==> src/rtl/ucaspian_pkg.sv <==
// ucaspian_pkg: shared types and constants for the neuron charge arbiter
package ucaspian_pkg;

    localparam int DEF_ADDR_W   = 8;
    localparam int DEF_CHARGE_W = 16;
    localparam int SETTLE_CYC   = 2;

    typedef logic [DEF_ADDR_W-1:0]          neuron_addr_t;
    typedef logic signed [DEF_CHARGE_W-1:0] charge_t;

    typedef enum logic [1:0] {IDLE, RUN, WAIT, DONE} arb_state_t;

endpackage

==> src/rtl/ucaspian_rr_pick.sv <==
// ucaspian_rr_pick: rotate-priority find-first starting one past the last winner
module ucaspian_rr_pick #(
    parameter int N = 4,
    localparam int IW = $clog2(N)
) (
    input  logic [N-1:0]  req,
    input  logic [IW-1:0] last,
    output logic [N-1:0]  onehot,
    output logic [IW-1:0] idx,
    output logic          any
);

    // Walk the requesters from last+1 around to last and keep the first hit
    always_comb begin
        onehot = '0;
        idx    = '0;
        any    = 1'b0;
        for (int k = 1; k <= N; k++) begin
            if (!any && req[(int'(last) + k) % N]) begin
                any                           = 1'b1;
                idx                           = IW'((int'(last) + k) % N);
                onehot[(int'(last) + k) % N]  = 1'b1;
            end
        end
    end

endmodule

==> src/rtl/ucaspian_neuron_arb.sv <==
// ucaspian_neuron_arb: round-robin charge arbiter into the neuron port plus time-step sequencer
// Optional same-address charge merging into a stalled entry: UCASPIAN_ARB_MERGE_EN
module ucaspian_neuron_arb
    import ucaspian_pkg::*;
#(
    parameter int NUM_REQ  = 4,
    parameter int ADDR_W   = 8,
    parameter int CHARGE_W = 16
) (
    input  logic                         clk,
    input  logic                         reset,
    input  logic                         enable,
    input  logic                         next_step,
    output logic                         step_done,
    input  logic [NUM_REQ*ADDR_W-1:0]    req_addr,
    input  logic [NUM_REQ*CHARGE_W-1:0]  req_charge,
    input  logic [NUM_REQ-1:0]           req_vld,
    output logic [NUM_REQ-1:0]           req_rdy,
    input  logic [NUM_REQ-1:0]           req_done,
    output logic [ADDR_W-1:0]            neuron_addr,
    output logic [CHARGE_W-1:0]          neuron_charge,
    output logic                         neuron_vld,
    input  logic                         neuron_rdy,
    input  logic                         neuron_step_done
);

    localparam int IW = $clog2(NUM_REQ);

    arb_state_t                  state_q, state_d;
    logic [1:0]                  cnt_q, cnt_d;
    logic [IW-1:0]               rr_last_q, rr_last_d;
    logic                        vld_q, vld_d;
    logic [ADDR_W-1:0]           addr_q, addr_d;
    logic signed [CHARGE_W-1:0]  charge_q, charge_d;

    logic [NUM_REQ-1:0]          pick_oh;
    logic [IW-1:0]               pick_idx;
    logic                        pick_any;
    logic [ADDR_W-1:0]           cand_addr;
    logic signed [CHARGE_W-1:0]  cand_charge;
    logic signed [CHARGE_W-1:0]  sat_charge;
    logic                        slot_free, grant_en, merge_en, take;

    ucaspian_rr_pick #(.N(NUM_REQ)) u_pick (
        .req    (req_vld),
        .last   (rr_last_q),
        .onehot (pick_oh),
        .idx    (pick_idx),
        .any    (pick_any)
    );

    // Candidate payload and the slot/grant qualifiers
    always_comb begin
        cand_addr   = req_addr[int'(pick_idx)*ADDR_W +: ADDR_W];
        cand_charge = req_charge[int'(pick_idx)*CHARGE_W +: CHARGE_W];
        slot_free   = !vld_q || neuron_rdy;
        grant_en    = state_q == RUN && enable && slot_free;
        take        = grant_en && pick_any;
    end

`ifdef UCASPIAN_ARB_MERGE_EN
    logic signed [CHARGE_W:0] sum;

    // Fold a same-address candidate into the stalled entry, saturating one bit wider
    always_comb begin
        sum        = {charge_q[CHARGE_W-1], charge_q} + {cand_charge[CHARGE_W-1], cand_charge};
        sat_charge = (sum[CHARGE_W] != sum[CHARGE_W-1])
                   ? (sum[CHARGE_W] ? {1'b1, {(CHARGE_W-1){1'b0}}} : {1'b0, {(CHARGE_W-1){1'b1}}})
                   : sum[CHARGE_W-1:0];
        merge_en   = state_q == RUN && enable && vld_q && !neuron_rdy && pick_any && cand_addr == addr_q;
    end
`else
    // Without merging a stalled entry simply blocks every grant
    always_comb begin
        sat_charge = charge_q;
        merge_en   = 1'b0;
    end
`endif

    // Grant, output register and round-robin pointer next state
    always_comb begin
        req_rdy   = (grant_en || merge_en) ? pick_oh : '0;
        vld_d     = take ? 1'b1 : (neuron_rdy ? 1'b0 : vld_q);
        addr_d    = take ? cand_addr : addr_q;
        charge_d  = take ? cand_charge : (merge_en ? sat_charge : charge_q);
        rr_last_d = (take || merge_en) ? pick_idx : rr_last_q;
    end

    // Step sequencer: open on next_step, drain, settle for the neuron's registered idle, pulse done
    always_comb begin
        state_d   = state_q;
        cnt_d     = cnt_q;
        step_done = 1'b0;
        if (enable) begin
            case (state_q)
                IDLE: state_d = next_step ? RUN : IDLE;
                RUN: begin
                    if (&req_done && !(|req_vld) && !vld_q) begin
                        state_d = WAIT;
                        cnt_d   = '0;
                    end
                end
                WAIT: begin
                    if (cnt_q != 2'(SETTLE_CYC))
                        cnt_d = cnt_q + 2'd1;
                    else if (neuron_step_done)
                        state_d = DONE;
                end
                DONE: begin
                    step_done = 1'b1;
                    state_d   = IDLE;
                end
            endcase
        end
    end

    // State registers with synchronous active-low reset; reset drops any held entry
    always_ff @(posedge clk) begin
        if (!reset) begin
            state_q   <= IDLE;
            cnt_q     <= '0;
            rr_last_q <= IW'(NUM_REQ - 1);
            vld_q     <= 1'b0;
            addr_q    <= '0;
            charge_q  <= '0;
        end else begin
            state_q   <= state_d;
            cnt_q     <= cnt_d;
            rr_last_q <= rr_last_d;
            vld_q     <= vld_d;
            addr_q    <= addr_d;
            charge_q  <= charge_d;
        end
    end

    assign neuron_vld    = vld_q;
    assign neuron_addr   = addr_q;
    assign neuron_charge = charge_q;

endmodule

==> config.mk <==
export PLATFORM = asap7
export DESIGN_NAME = ucaspian_neuron_arb
export DESIGN_NICKNAME = d
export VERILOG_FILES = /design/src/rtl/ucaspian_pkg.sv /design/src/rtl/ucaspian_rr_pick.sv /design/src/rtl/ucaspian_neuron_arb.sv
export SDC_FILE = /design/constraint.sdc
export NUM_CORES = 1
export LEC_CHECK = 0
export ABC_AREA = 0
export BUFFER_PORTS_ARGS = -buffer_cell BUFx2_ASAP7_75t_R
export CAP_MARGIN = 40
export CORE_AREA = 3 3 14.4 14.6
export CORNER = BC
export CTS_BUF_LIST = BUFx16f_ASAP7_75t_R
export DETAILED_ROUTE_END_ITERATION = 12
export DIE_AREA = 0 0 17.4 17.6
export MAX_ROUTING_LAYER = M5
export SLEW_MARGIN = 10
export SYNTH_ARGS = -nofsm -noshare
export SYNTH_HDL_FRONTEND = slang
export SYNTH_HIERARCHICAL = 1
export SYNTH_MINIMUM_KEEP_SIZE = 0
export SYNTH_SLANG_ARGS = --single-unit
==> constraint.sdc <==
# times in ps, capacitances in fF
create_clock -name clk -period 230 [get_ports clk]
set_clock_uncertainty 20 [all_clocks]
set_input_delay 11.5 -clock clk [delete_from_list [all_inputs] [get_ports clk]]
set_output_delay 11.5 -clock clk [all_outputs]
set_load 1 [all_outputs]
==> Yosys cells after proc, flatten, opt, wreduce, memory -nomap -nowiden <==
Cells that the tools add are included.
Widths: inputs -> output; s select.
{ "classes": {"addsub": 5, "magnitude_cmp": 8, "eq_ne": 8, "n_shift": 2, "n_mux": 46, "n_bitwise": 7, "n_reduce_logical": 29} }
{ "ops": {"columns": ["op", "n"], "rows": [
  ["$shiftx 64x7->16", 1],
  ["$shiftx 32x6->8", 1],
  ["$mux 1", 21],
  ["$mux 4", 5],
  ["$mux 2", 9],
  ["$lt 3x4->1 const B", 4],
  ["$mux 16", 1],
  ["$ge 3x1->1 const B", 4],
  ["$logic_and 1x1->1", 12],
  ["$or 4x4->4", 3],
  ["$reduce_and 4->1", 3],
  ["$bmux 1 s2", 4],
  ["$demux 1 s2", 4],
  ["$ne 2x2->1 const B", 4],
  ["$pmux 2 s4", 1],
  ["$reduce_or 2->1", 4],
  ["$add 2x1->2 const B", 3],
  ["$logic_not 1->1", 5],
  ["$add 2x2->2 const B", 2],
  ["$and 1x1->1 const A", 4],
  ["$eq 2x2->1 const B", 2],
  ["$pmux 2 s2", 1],
  ["$reduce_bool 2->1", 2],
  ["$reduce_or 4->1", 1],
  ["other kinds (4)", 4]
]} }
{ "totals": {"regBits": 31, "in_bits": 110, "out_inout_bits": 30, "wordCells": 111} }

==> Logic depth before layout (Yosys ltp) <==
Gate-level depths: netlist of run 1.
{ "depth": {"word_depth": 18, "mapped_depth": 11} }

==> By module <==
Netlist of run 1, hierarchy kept.
{ "by_module_without_submodules": {"columns": ["module", "instances", "cells_each", "area_per_inst_um2"], "rows": [
  ["ucaspian_neuron_arb", 1, 347, 35.663],
  ["ucaspian_rr_pick", 1, 34, 3.426]
]} }

==> Worst setup path after synthesis of run 1 <==
No wires, ideal clock.
{ "synth_path": {"path_type": "reg2reg", "startpoint": "reg rr_last_q[1]", "endpoint": "reg addr_q[3] (netlist: neuron_addr[3])", "setup_ps": 13.9, "arrival_ps": 214.6, "t_required_ps": 196.1, "path_slack_ps": -18.4, "path_stages_with_launch": 12, "cell_sequence": "DFFHQNx1 > INVx1 > BUFx6f > NAND2x2 > AO32x1 > AOI21x1 > BUFx3 > BUFx3 > BUFx2 > OA211x2 > OR3x1 > AOI21x1"} }
{ "synth_via": {"elab_chain_len": 15, "elab_cells_between_ends": 32} }
{ "synth_lines": {"columns": ["element", "line_no", "rtl"], "rows": [
  ["from (decl)", "ucaspian_neuron_arb.sv:31", "logic [IW-1:0] rr_last_q, rr_last_d;"],
  ["from (signal assigned)", "ucaspian_neuron_arb.sv:122", "rr_last_q <= IW'(NUM_REQ - 1);"],
  ["from (signal assigned)", "ucaspian_neuron_arb.sv:129", "rr_last_q <= rr_last_d;"],
  ["$add 2x1->2", "ucaspian_rr_pick.sv:19, ucaspian_rr_pick.sv:21", null],
  ["$bmux 1 s2", "ucaspian_rr_pick.sv:19", "if (!any && req[(int'(last) + k) % N]) begin"],
  ["$mux 1 (not written as such) (2 in series)", "ucaspian_rr_pick.sv:19", null],
  ["$mux 1", "ucaspian_rr_pick.sv:19", null],
  ["$logic_not 1->1", "ucaspian_rr_pick.sv:19", null],
  ["$logic_and 1x1->1", "ucaspian_rr_pick.sv:19", null],
  ["$mux 1", "ucaspian_rr_pick.sv:19", null],
  ["$logic_not 1->1", "ucaspian_rr_pick.sv:19", null],
  ["$logic_and 1x1->1", "ucaspian_rr_pick.sv:19", null],
  ["$mux 1", "ucaspian_rr_pick.sv:19", null],
  ["$logic_not 1->1", "ucaspian_rr_pick.sv:19", null],
  ["$logic_and 1x1->1", "ucaspian_rr_pick.sv:19", null],
  ["$mux 2 (*)", "ucaspian_rr_pick.sv:19", null],
  ["via pick_idx[1]", "ucaspian_neuron_arb.sv:37", "logic [IW-1:0] pick_idx;"],
  ["$shiftx 32x6->8 (*)", "ucaspian_neuron_arb.sv:54", "cand_addr = req_addr[int'(pick_idx)*ADDR_W +: ADDR_W];"],
  ["to (signal assigned)", "ucaspian_neuron_arb.sv:131", "addr_q <= addr_d;"],
  ["to (decl)", "ucaspian_neuron_arb.sv:33", "logic [ADDR_W-1:0] addr_q, addr_d;"]
]} }
Mark *: on every way through the listed nets, which the timed path passes. The rest lies on a longest branch. The select of a mux whose other input is x is not followed.
A chain may end at the register's enable or synchronous reset.

==> Final worst setup path of run 1 <==
{ "layout_path": {"startpoint": "reg rr_last_q[1]", "endpoint": "reg charge_q[11] (netlist: neuron_charge[11])"} }
{ "layout_via": {"elab_chain_len": 16, "elab_cells_between_ends": 33} }
{ "layout_lines": {"columns": ["element", "line_no", "rtl"], "rows": [
  ["$add 2x1->2", "ucaspian_rr_pick.sv:19", null],
  ["$bmux 1 s2", "ucaspian_rr_pick.sv:19", null],
  ["$mux 1 (not written as such) (2 in series)", "ucaspian_rr_pick.sv:19", null],
  ["$mux 1", "ucaspian_rr_pick.sv:19", null],
  ["$logic_not 1->1", "ucaspian_rr_pick.sv:19", null],
  ["$logic_and 1x1->1", "ucaspian_rr_pick.sv:19", null],
  ["$mux 1", "ucaspian_rr_pick.sv:19", null],
  ["$logic_not 1->1", "ucaspian_rr_pick.sv:19", null],
  ["$logic_and 1x1->1", "ucaspian_rr_pick.sv:19", null],
  ["$mux 1", "ucaspian_rr_pick.sv:19", null],
  ["$logic_not 1->1", "ucaspian_rr_pick.sv:19", null],
  ["$logic_and 1x1->1", "ucaspian_rr_pick.sv:19", null],
  ["$mux 2 (*)", "ucaspian_rr_pick.sv:19", null],
  ["via pick_idx[0]", "ucaspian_neuron_arb.sv:37", null],
  ["$shiftx 64x7->16 (*)", "ucaspian_neuron_arb.sv:55", "cand_charge = req_charge[int'(pick_idx)*CHARGE_W +: CHARGE_W];"],
  ["$mux 16 (*)", "ucaspian_neuron_arb.sv:85", "charge_d = take ? cand_charge : (merge_en ? sat_charge : charge_q);"],
  ["to (signal assigned)", "ucaspian_neuron_arb.sv:132", "charge_q <= charge_d;"],
  ["to (decl)", "ucaspian_neuron_arb.sv:34", "logic signed [CHARGE_W-1:0] charge_q, charge_d;"]
]} }
Marks and branches as above.

==> results of run 1 <==
-- state kept, by name, indices dropped and copies added (netlist names) --
register,cells
neuron_charge,16
neuron_addr,8
cnt_q,2
rr_last_q,2
state_q,2
neuron_vld,1
-- metrics by stage --
stage | total power, mW | area [sq um] | setup WS [ps]
5_1_grt | 0.818 | 57.8 | -16.3
2_1_floorplan | 0.419 | 40.8 | -6.28
4_1_cts | 0.796 | 57.7 | -10.2
3_5_place_dp | 0.468 | 51.4 | -22.1
3_3_place_gp | 0.466 | 51.4 | -18.7
6_report | 0.792 | 57.8 | -11.6
-- timing repair --
item / in CTS / in global routing
gates cloned: 6 / 0
setup buffers: 7 / 0
hold endpoints to repair: 15 / 0
pin swaps: 2 / 30
gates resized for setup: 14 / 6
endpoints found under the setup margin: 24 / 24
hold buffers: 38 / 0
-- layout make-up --
type,count,area (sq um)
fill,710,70.8
tap,84,2.45
sequential,31,9.04
clock inverter,2,0.117
multi-input combinational,233,23.5
clock buffer,5,1.60
timing repair buffer,210,17.1
inverter,89,4.05
-- cell families (layout without fill, tap and decap cells) --
kind of cell	after synthesis	count (layout)	share of synthesized area (%)
compound gates	103	103	30.6
buf+inv	117	306	16.9
flops	31	31	23.1
simple gates	130	130	29.4
-- worst paths after layout --
kind                                startpoint           endpoint  slack (ps)  cells past startpoint
worst min register to register      state_q[1]         state_q[1]          27                      1
worst max-delay path              rr_last_q[1]  neuron_charge[11]         -12                      9
worst min-delay path            req_charge[11]  neuron_charge[11]        0.04                      5
worst max register to register    rr_last_q[1]  neuron_charge[11]         -12                      9
-- metal layers --
layer  GRT usage (%)  wire, microns
M7                 -              0
M6                 -              0
M5              3.91            170
M4              3.32            186
M3              9.24            556
M2              10.5            476
-- report_power, final --
group	total (mW)	switching (mW)	internal [mW]	leakage, nW
clock	0.293	0.0931	0.200	1.70
combinational	0.275	0.119	0.155	31.2
sequential	0.224	0.00540	0.219	5.01
-- worst max-delay path, cell delays in order (launching register included) --
cell and delay, ps:
DFFHQNx1 40, INVx2 12, BUFx3 17, BUFx6f 14
AO32x1 20, AO21x2 28, BUFx6f 19, OA211x2 26
OR3x1 23, AOI21x1 8
-- placed cells by master, fill, tap and decap left out, drive strengths merged, types with 2 or more instances in the layout --
cell type | netlist | layout
NOR2 | 17 | 17
NAND2 | 79 | 79
OAI21 | 3 | 3
AO21 | 9 | 9
INV | 89 | 91
OA211 | 64 | 64
DFFHQN | 31 | 31
AND3 | 9 | 9
AND4 | 2 | 2
OA21 | 4 | 4
AO22 | 2 | 2
OR2 | 4 | 4
OR3 | 14 | 14
BUF | 28 | 215
AND2 | 4 | 4
AO32 | 3 | 3
AOI21 | 13 | 13
==> metrics.cfg, run 1 <==
[grt]
grt_pass1_vias = 3649
grt_pass1_wl_mm = 2.06
grt_use_total_pct = 7.05
grt_max_degree = 27
overflow = 0

[timing]
slew_viol_final = 0
holdWs_ps = 0.0412
hold_viol_final = 0
timing.slew.headroom_pct = 82.6
fin_setup_tns_ps = -210
max_freq_mhz = 4140
setup_ws_ps = -11.6
worstMarginPinSlew_ps = 55.7
rsz0062_at_grt = yes
finalSetupViolCount = 24
finalCriticalPeriod_ps = 242
timing.final.crit_share_pct = 105

[synthesis]
syn_nets = 491
netlist.area_leader.share_pct = 23.1
syn_inst = 381
syn_area_per_cell_sq_um = 0.103
synth_flop_cell = DFFHQNx1
synthTopCellsByCount = INVx1 (86), NAND2x1 (78), OA211x2 (64), DFFHQNx1 (31), NOR2x1 (17)
ys_warn_count = 33
synth_cell_types = 29
synth.area.top_cells = DFFHQNx1 (23%), OA211x2 (19%), NAND2x1 (17%)
synth_most_common_cell = INVx1
synth_largest_area_cell = DFFHQNx1
ys_seq_area_share_pct = 23.1
syn-cell-area_sq_um = 39.1
ys_ff_latch = 31
synthArstFlopShare_pct = 0

[floorplan]
die_width_microns = 17.4
dieArea_sq_um = 306
core_sq_um = 129
initial_core_util_pct = 30.4
io_pins = 140
placementRows = 42
die_h_microns = 17.6

[routing]
num_vias = 3935
drt_iter0_drc = 102
wl_mm = 1.39
ant_nets = 0
firstDrtPassIters = 4
routedWlPerCell_microns = 2.13
drc = 0
via_per_inst = 6.02

[power_and_ir_drop]
p_leak_nw = 37.9
ir_drop_v = 0.00408
pwr_density_cell_nw_per_um2 = 13700

[cts]
cts_sinks = 31
cts_max_level = 2
cts_buffers = 5
cts_root_buffer = BUFx16f
clock_latency_ps = 31
cts_tree = built
cts.path.max_buffers = 2
clkSlewWorstSetupHoldPaths_ps = 8

[run_status]
run_status = complete, but fails checks
violations = negative setup slack

[hold_path]
hp-class = in2reg

[run]
maxCapViolCount = 0

[finish]
drive_gt1_share_pct = 53.0
fin_nets = 680
final_util_pct = 45.0
antenna_cells = 0
finalNonFillerCells = 654
area_growth_pct = 48.0

[placed_design]
place.gp.congestion = 0.553
numPlacedInstances = 597
dp_hpwl_mm = 1.11
place.port_buffers = 139

[worst_setup_path]
worstPathMaxFanout = 8
start_kind = register
crit_arrival_ps = 241
cp-end-kind = register
critPathRequiredTime_ps = 229
criticalPathCategory = reg2reg

Note: power is estimated with default switching activity, not from simulation.
==> run 2, diff against run 1 <==
- CELL_PAD_IN_SITES_DETAIL_PLACEMENT: not set -> 0
- CELL_PAD_IN_SITES_GLOBAL_PLACEMENT: not set -> 1
- PLACE_DENSITY_LB_ADDON: not set -> 0.1
==> run 2 against run 1 <==
Effect of this change: the flow still finishes with violations (negative setup slack); global-route usage fell by 0.27 points; final cell count fell by 2.6%; clock-buffer cell count rose by 2; maximum frequency fell by 0.81%; combinational power fell by 7%; via count fell by 5.3%; flip-flop and latch count did not move; die area did not move; non-clock buffer count fell by 18; clock power rose by 30%; power rose by 8.7%; critical endpoint is now neuron_charge[15].
==> metrics.cfg, run 2 (synthesis gave the netlist of run 1 again) <==
[grt]
overflow = 0
grt_pass1_vias = 3593
grt_max_degree = 36
grt_use_total_pct = 6.78
grt_pass1_wl_mm = 2.00

[timing]
fin_setup_tns_ps = -226
finalCriticalPeriod_ps = 244
max_freq_mhz = 4110
slew_viol_final = 0
setup_ws_ps = -13.6
rsz0062_at_grt = yes
finalSetupViolCount = 25
hold_viol_final = 0
timing.final.crit_share_pct = 106
timing.slew.headroom_pct = 84.9
worstMarginPinSlew_ps = 48.2
holdWs_ps = 1.90

[cts]
cts_max_level = 2
cts.path.max_buffers = 2
clock_latency_ps = 32
cts_tree = built
cts_buffers = 5
clkSlewWorstSetupHoldPaths_ps = 8
cts_sinks = 31
cts_root_buffer = BUFx16f

[routing]
via_per_inst = 5.85
drt_iter0_drc = 92
ant_nets = 0
firstDrtPassIters = 4
routedWlPerCell_microns = 2.10
drc = 0
wl_mm = 1.34
num_vias = 3726

[floorplan]
core_sq_um = 129
die_width_microns = 17.4
io_pins = 140
dieArea_sq_um = 306
die_h_microns = 17.6
placementRows = 42
initial_core_util_pct = 30.4

[finish]
antenna_cells = 0
final_util_pct = 44.0
layout_common_cells = BUFx2 (161), INVx1 (82), NAND2x1 (78)
finalNonFillerCells = 637
final_common_cell = BUFx2
nFillCells = 752
drive_gt1_share_pct = 51.5
fin_nets = 662
largest_reg_flops = 16
area_growth_pct = 44.6
fin_area_sq_um = 56.5

[run]
maxCapViolCount = 0

[worst_setup_path]
start_kind = register
reg2regPathDepth = 10
cp-end-kind = register
worstPathMaxFanout = 10
critPathRequiredTime_ps = 230
crit_arrival_ps = 244
criticalPathCategory = reg2reg

[placed_design]
place_area_sq_um = 51.9
place.port_buffers = 139
dp_hpwl_mm = 1.14
place.gp.congestion = 0.607
numPlacedInstances = 602
dpl_worst_slack_ps = -16.1

[run_status]
run_status = complete, but fails checks
violations = negative setup slack

[power_and_ir_drop]
pwr_density_cell_nw_per_um2 = 15200
ir_drop_v = 0.00532
total_power_mw = 0.861
p_leak_nw = 37.0

[hold_path]
whs_path_depth = 5
hp-class = in2reg

## run 2: metal layers
layer | GRT usage [%] | wire (microns) | vias up
M2 | 10.2 | 480 | 1870
M6 | - | 0 | 0
M7 | - | 0 | -
M4 | 3.92 | 202 | 79
M5 | 3.47 | 153 | 0
M1 | - | - | 1579
M3 | 8.46 | 504 | 198
## run 2: final timing paths
check,startpoint,slack [ps],end
worst max-delay path,rr_last_q[1],-14,neuron_charge[15]
worst min-delay path,req_charge[15],2,neuron_charge[15]
worst max register to register,rr_last_q[1],-14,neuron_charge[15]
worst min register to register,state_q[1],26,state_q[1]
## run 2: worst max-delay path: stages (launching register included)
cell      delay (ps)
DFFHQNx1          39
INVx2             14
BUFx6f            15
INVx3              4
OA21x2            16
AO21x1            16
AO21x2            27
BUFx6f            19
OA211x2           27
OR3x1             24
AOI21x1            9
## run 2: final cells by class
class	count	area [sq um]	share of cell area, %
multi-input combinational	233	23.5	41.5
timing repair buffer	192	15.2	27.0
sequential	31	9.04	16.0
inverter	89	4.04	7.14
tap	84	2.45	4.33
clock buffer	7	2.25	3.97
clock inverter	1	0.0583	0.103
## run 2: what timing repair did
item / in CTS / in global routing
pin swaps: 10 / 6
resized for setup: 7 / 3
hold endpoints to repair: 9 / 0
setup buffers: 1 / 2
setup endpoints to repair: 25 / 27
hold buffers: 24 / 0
gates cloned: 0 / 0
## run 2: power by group
| part | leakage [nW] | switching [mW] | total (mW) | internal [mW] |
|---|---|---|---|---|
| clock | 2.32 | 0.103 | 0.380 | 0.277 |
| combinational | 29.7 | 0.114 | 0.257 | 0.143 |
| sequential | 5.01 | 0.00538 | 0.224 | 0.219 |
| total | 37.0 | 0.223 | 0.861 | 0.638 |
==> run 3, diff against run 2 <==
- SLEW_MARGIN: 10 -> not set
- clock period: 230 -> 220 ps (I/O delays scaled with it)
==> run 3 against run 2 <==
Effect of this change: the run still ends with negative setup slack unresolved; maximum frequency shrank 0.98%; sequential power grew 5%; power shrank 5.6%; global-route usage is essentially flat; non-clock buffer count grew 11; clock power shrank 21%; highest routed layer unchanged; hold slack lost 0.14 ps; utilization grew 0.45 points; register-to-register slack lost 12 ps.
==> metrics.cfg, run 3 (synthesis gave the netlist of run 1 again) <==
[routing]
wl_mm = 1.36
drc = 0
firstDrtPassIters = 4
via_per_inst = 5.74
ant_nets = 0
routedWlPerCell_microns = 2.11
drt_iter0_drc = 71
num_vias = 3705

[power_and_ir_drop]
comb_power_share_pct = 34.3
power.switching_mw = 0.219
p_int_mw = 0.593
p_seq_share_pct = 28.9
p_leak_nw = 37.3
switching_share_pct = 27.0
pwr_density_cell_nw_per_um2 = 14200
clock_power_share_pct = 36.8
ir_drop_v = 0.00376

[timing]
hold_viol_final = 0
max_freq_mhz = 4070
timing.slew.headroom_pct = 83.5
finalSetupViolCount = 25
slew_viol_final = 0
finalCriticalPeriod_ps = 246
setup_ws_ps = -26.0
worstMarginPinSlew_ps = 52.8
rsz0062_at_grt = yes
timing.final.crit_share_pct = 112

[grt]
grt_max_degree = 35
overflow = 0
grt_pass1_vias = 3561
grt_use_total_pct = 6.76
grt_pass1_wl_mm = 1.98

[finish]
final_common_cell = BUFx2
fin_area_sq_um = 57.1
area_growth_pct = 46.1
fin_nets = 673
largest_reg_flops = 16
nFillCells = 743
antenna_cells = 0
multi_input_area_sq_um = 23.5
layout_common_cells = BUFx2 (167), INVx1 (84), NAND2x1 (77)
drive_gt1_share_pct = 52.1
regArea_sq_um = 9.04

[floorplan]
placementRows = 42
io_pins = 140
dieArea_sq_um = 306
initial_core_util_pct = 30.4
die_h_microns = 17.6
die_width_microns = 17.4
core_sq_um = 129

[hold_path]
hp-start = req_addr[6]
hp-class = in2reg

[placed_design]
place_area_sq_um = 52.1
place.gp.congestion = 0.607
place.port_buffers = 139
dpl_worst_slack_ps = -27.4
dp_hpwl_mm = 1.11

[worst_setup_path]
reg2reg_slack_ps = -26
critPathLaunch = rr_last_q[1]
critPathRequiredTime_ps = 219
endpoint = neuron_addr[6]
crit_arrival_ps = 245
r2r_start = rr_last_q[1]
reg2regPathDepth = 9
worstPathMaxFanout = 31
criticalPathCategory = reg2reg
start_kind = register
timing.rr.end = neuron_addr[6]
cp-end-kind = register

[cts]
cts_root_buffer = BUFx16f
cts_tree = built
clock_latency_ps = 31
cts_sinks = 31
cts_buffers = 5
cts_max_level = 2
clkSlewWorstSetupHoldPaths_ps = 7
cts.path.max_buffers = 2

[run_status]
run_status = complete, but fails checks
violations = negative setup slack

[run]
maxCapViolCount = 0

-- run 3: worst max-delay path, cell delays in order (launching register included) --
cell,delay [ps]
DFFHQNx1,39
INVx2,14
NAND2x2,8
AO32x1,24
AOI21x1,22
BUFx24,28
NAND2x1,8
OA211x2,26
OR3x1,23
AOI21x1,8
-- run 3: worst min-delay path by stage --
stage,endpoint,cells past startpoint
floorplan,neuron_vld,2
global placement,neuron_vld,3
detailed placement,neuron_vld,3
CTS,neuron_addr[6],5
global route,neuron_charge[6],5
finish,neuron_addr[6],5
-- run 3: final cells by class --
type | instances | area share, %
clock inverters | 1 | 0.0766
inverters | 89 | 7.07
flip-flops and latches | 31 | 15.8
repair buffers | 203 | 28.7
well taps | 84 | 4.29
multi-input cells | 233 | 41.2
clock buffers | 5 | 2.81
-- run 3: metal layers --
layer | global-route usage (%) | wire, microns | up-vias
M4 | 3.83 | 193 | 84
M6 | - | 0 | 0
M7 | - | 0 | -
M3 | 8.17 | 507 | 195
M5 | 3.32 | 150 | 0
M2 | 10.6 | 510 | 1827
M1 | - | - | 1599
-- run 3: what timing repair did --
action                     4_1_cts  5_1_grt
setup buffers                    2        2
hold buffers                    31        0
hold endpoints to repair        13        0
gates cloned                     1        2
pin swaps                        6        3
gates resized for setup          6        4
setup endpoints to repair       27       27
-- run 3: power groups by stage --
| stage | sequential [mW] | combinational [mW] | clock (mW) |
|---|---|---|---|
| final | 0.235 | 0.279 | 0.299 |
| after global routing | 0.235 | 0.294 | 0.310 |
| after CTS | 0.235 | 0.276 | 0.304 |
| after detailed placement | 0.239 | 0.255 | 0 |
| after global placement | 0.239 | 0.256 | 0 |
| after floorplan | 0.238 | 0.200 | 0 |
-- run 3: stage by stage --
step / utilization (%) / hold WS, ps / cells / total power [mW] / setup TNS (ps)
finish: 44.4 / 1.76 / 646 / 0.813 / -525
global route: 44.4 / 1.76 / 646 / 0.839 / -642
CTS: 44.0 / 0.0503 / 643 / 0.814 / -481
detailed placement: 40.5 / 18.9 / 603 / 0.494 / -611
global placement: 40.5 / 19.0 / 603 / 0.495 / -592
floorplan: - / 4.19 / 381 / 0.438 / -385
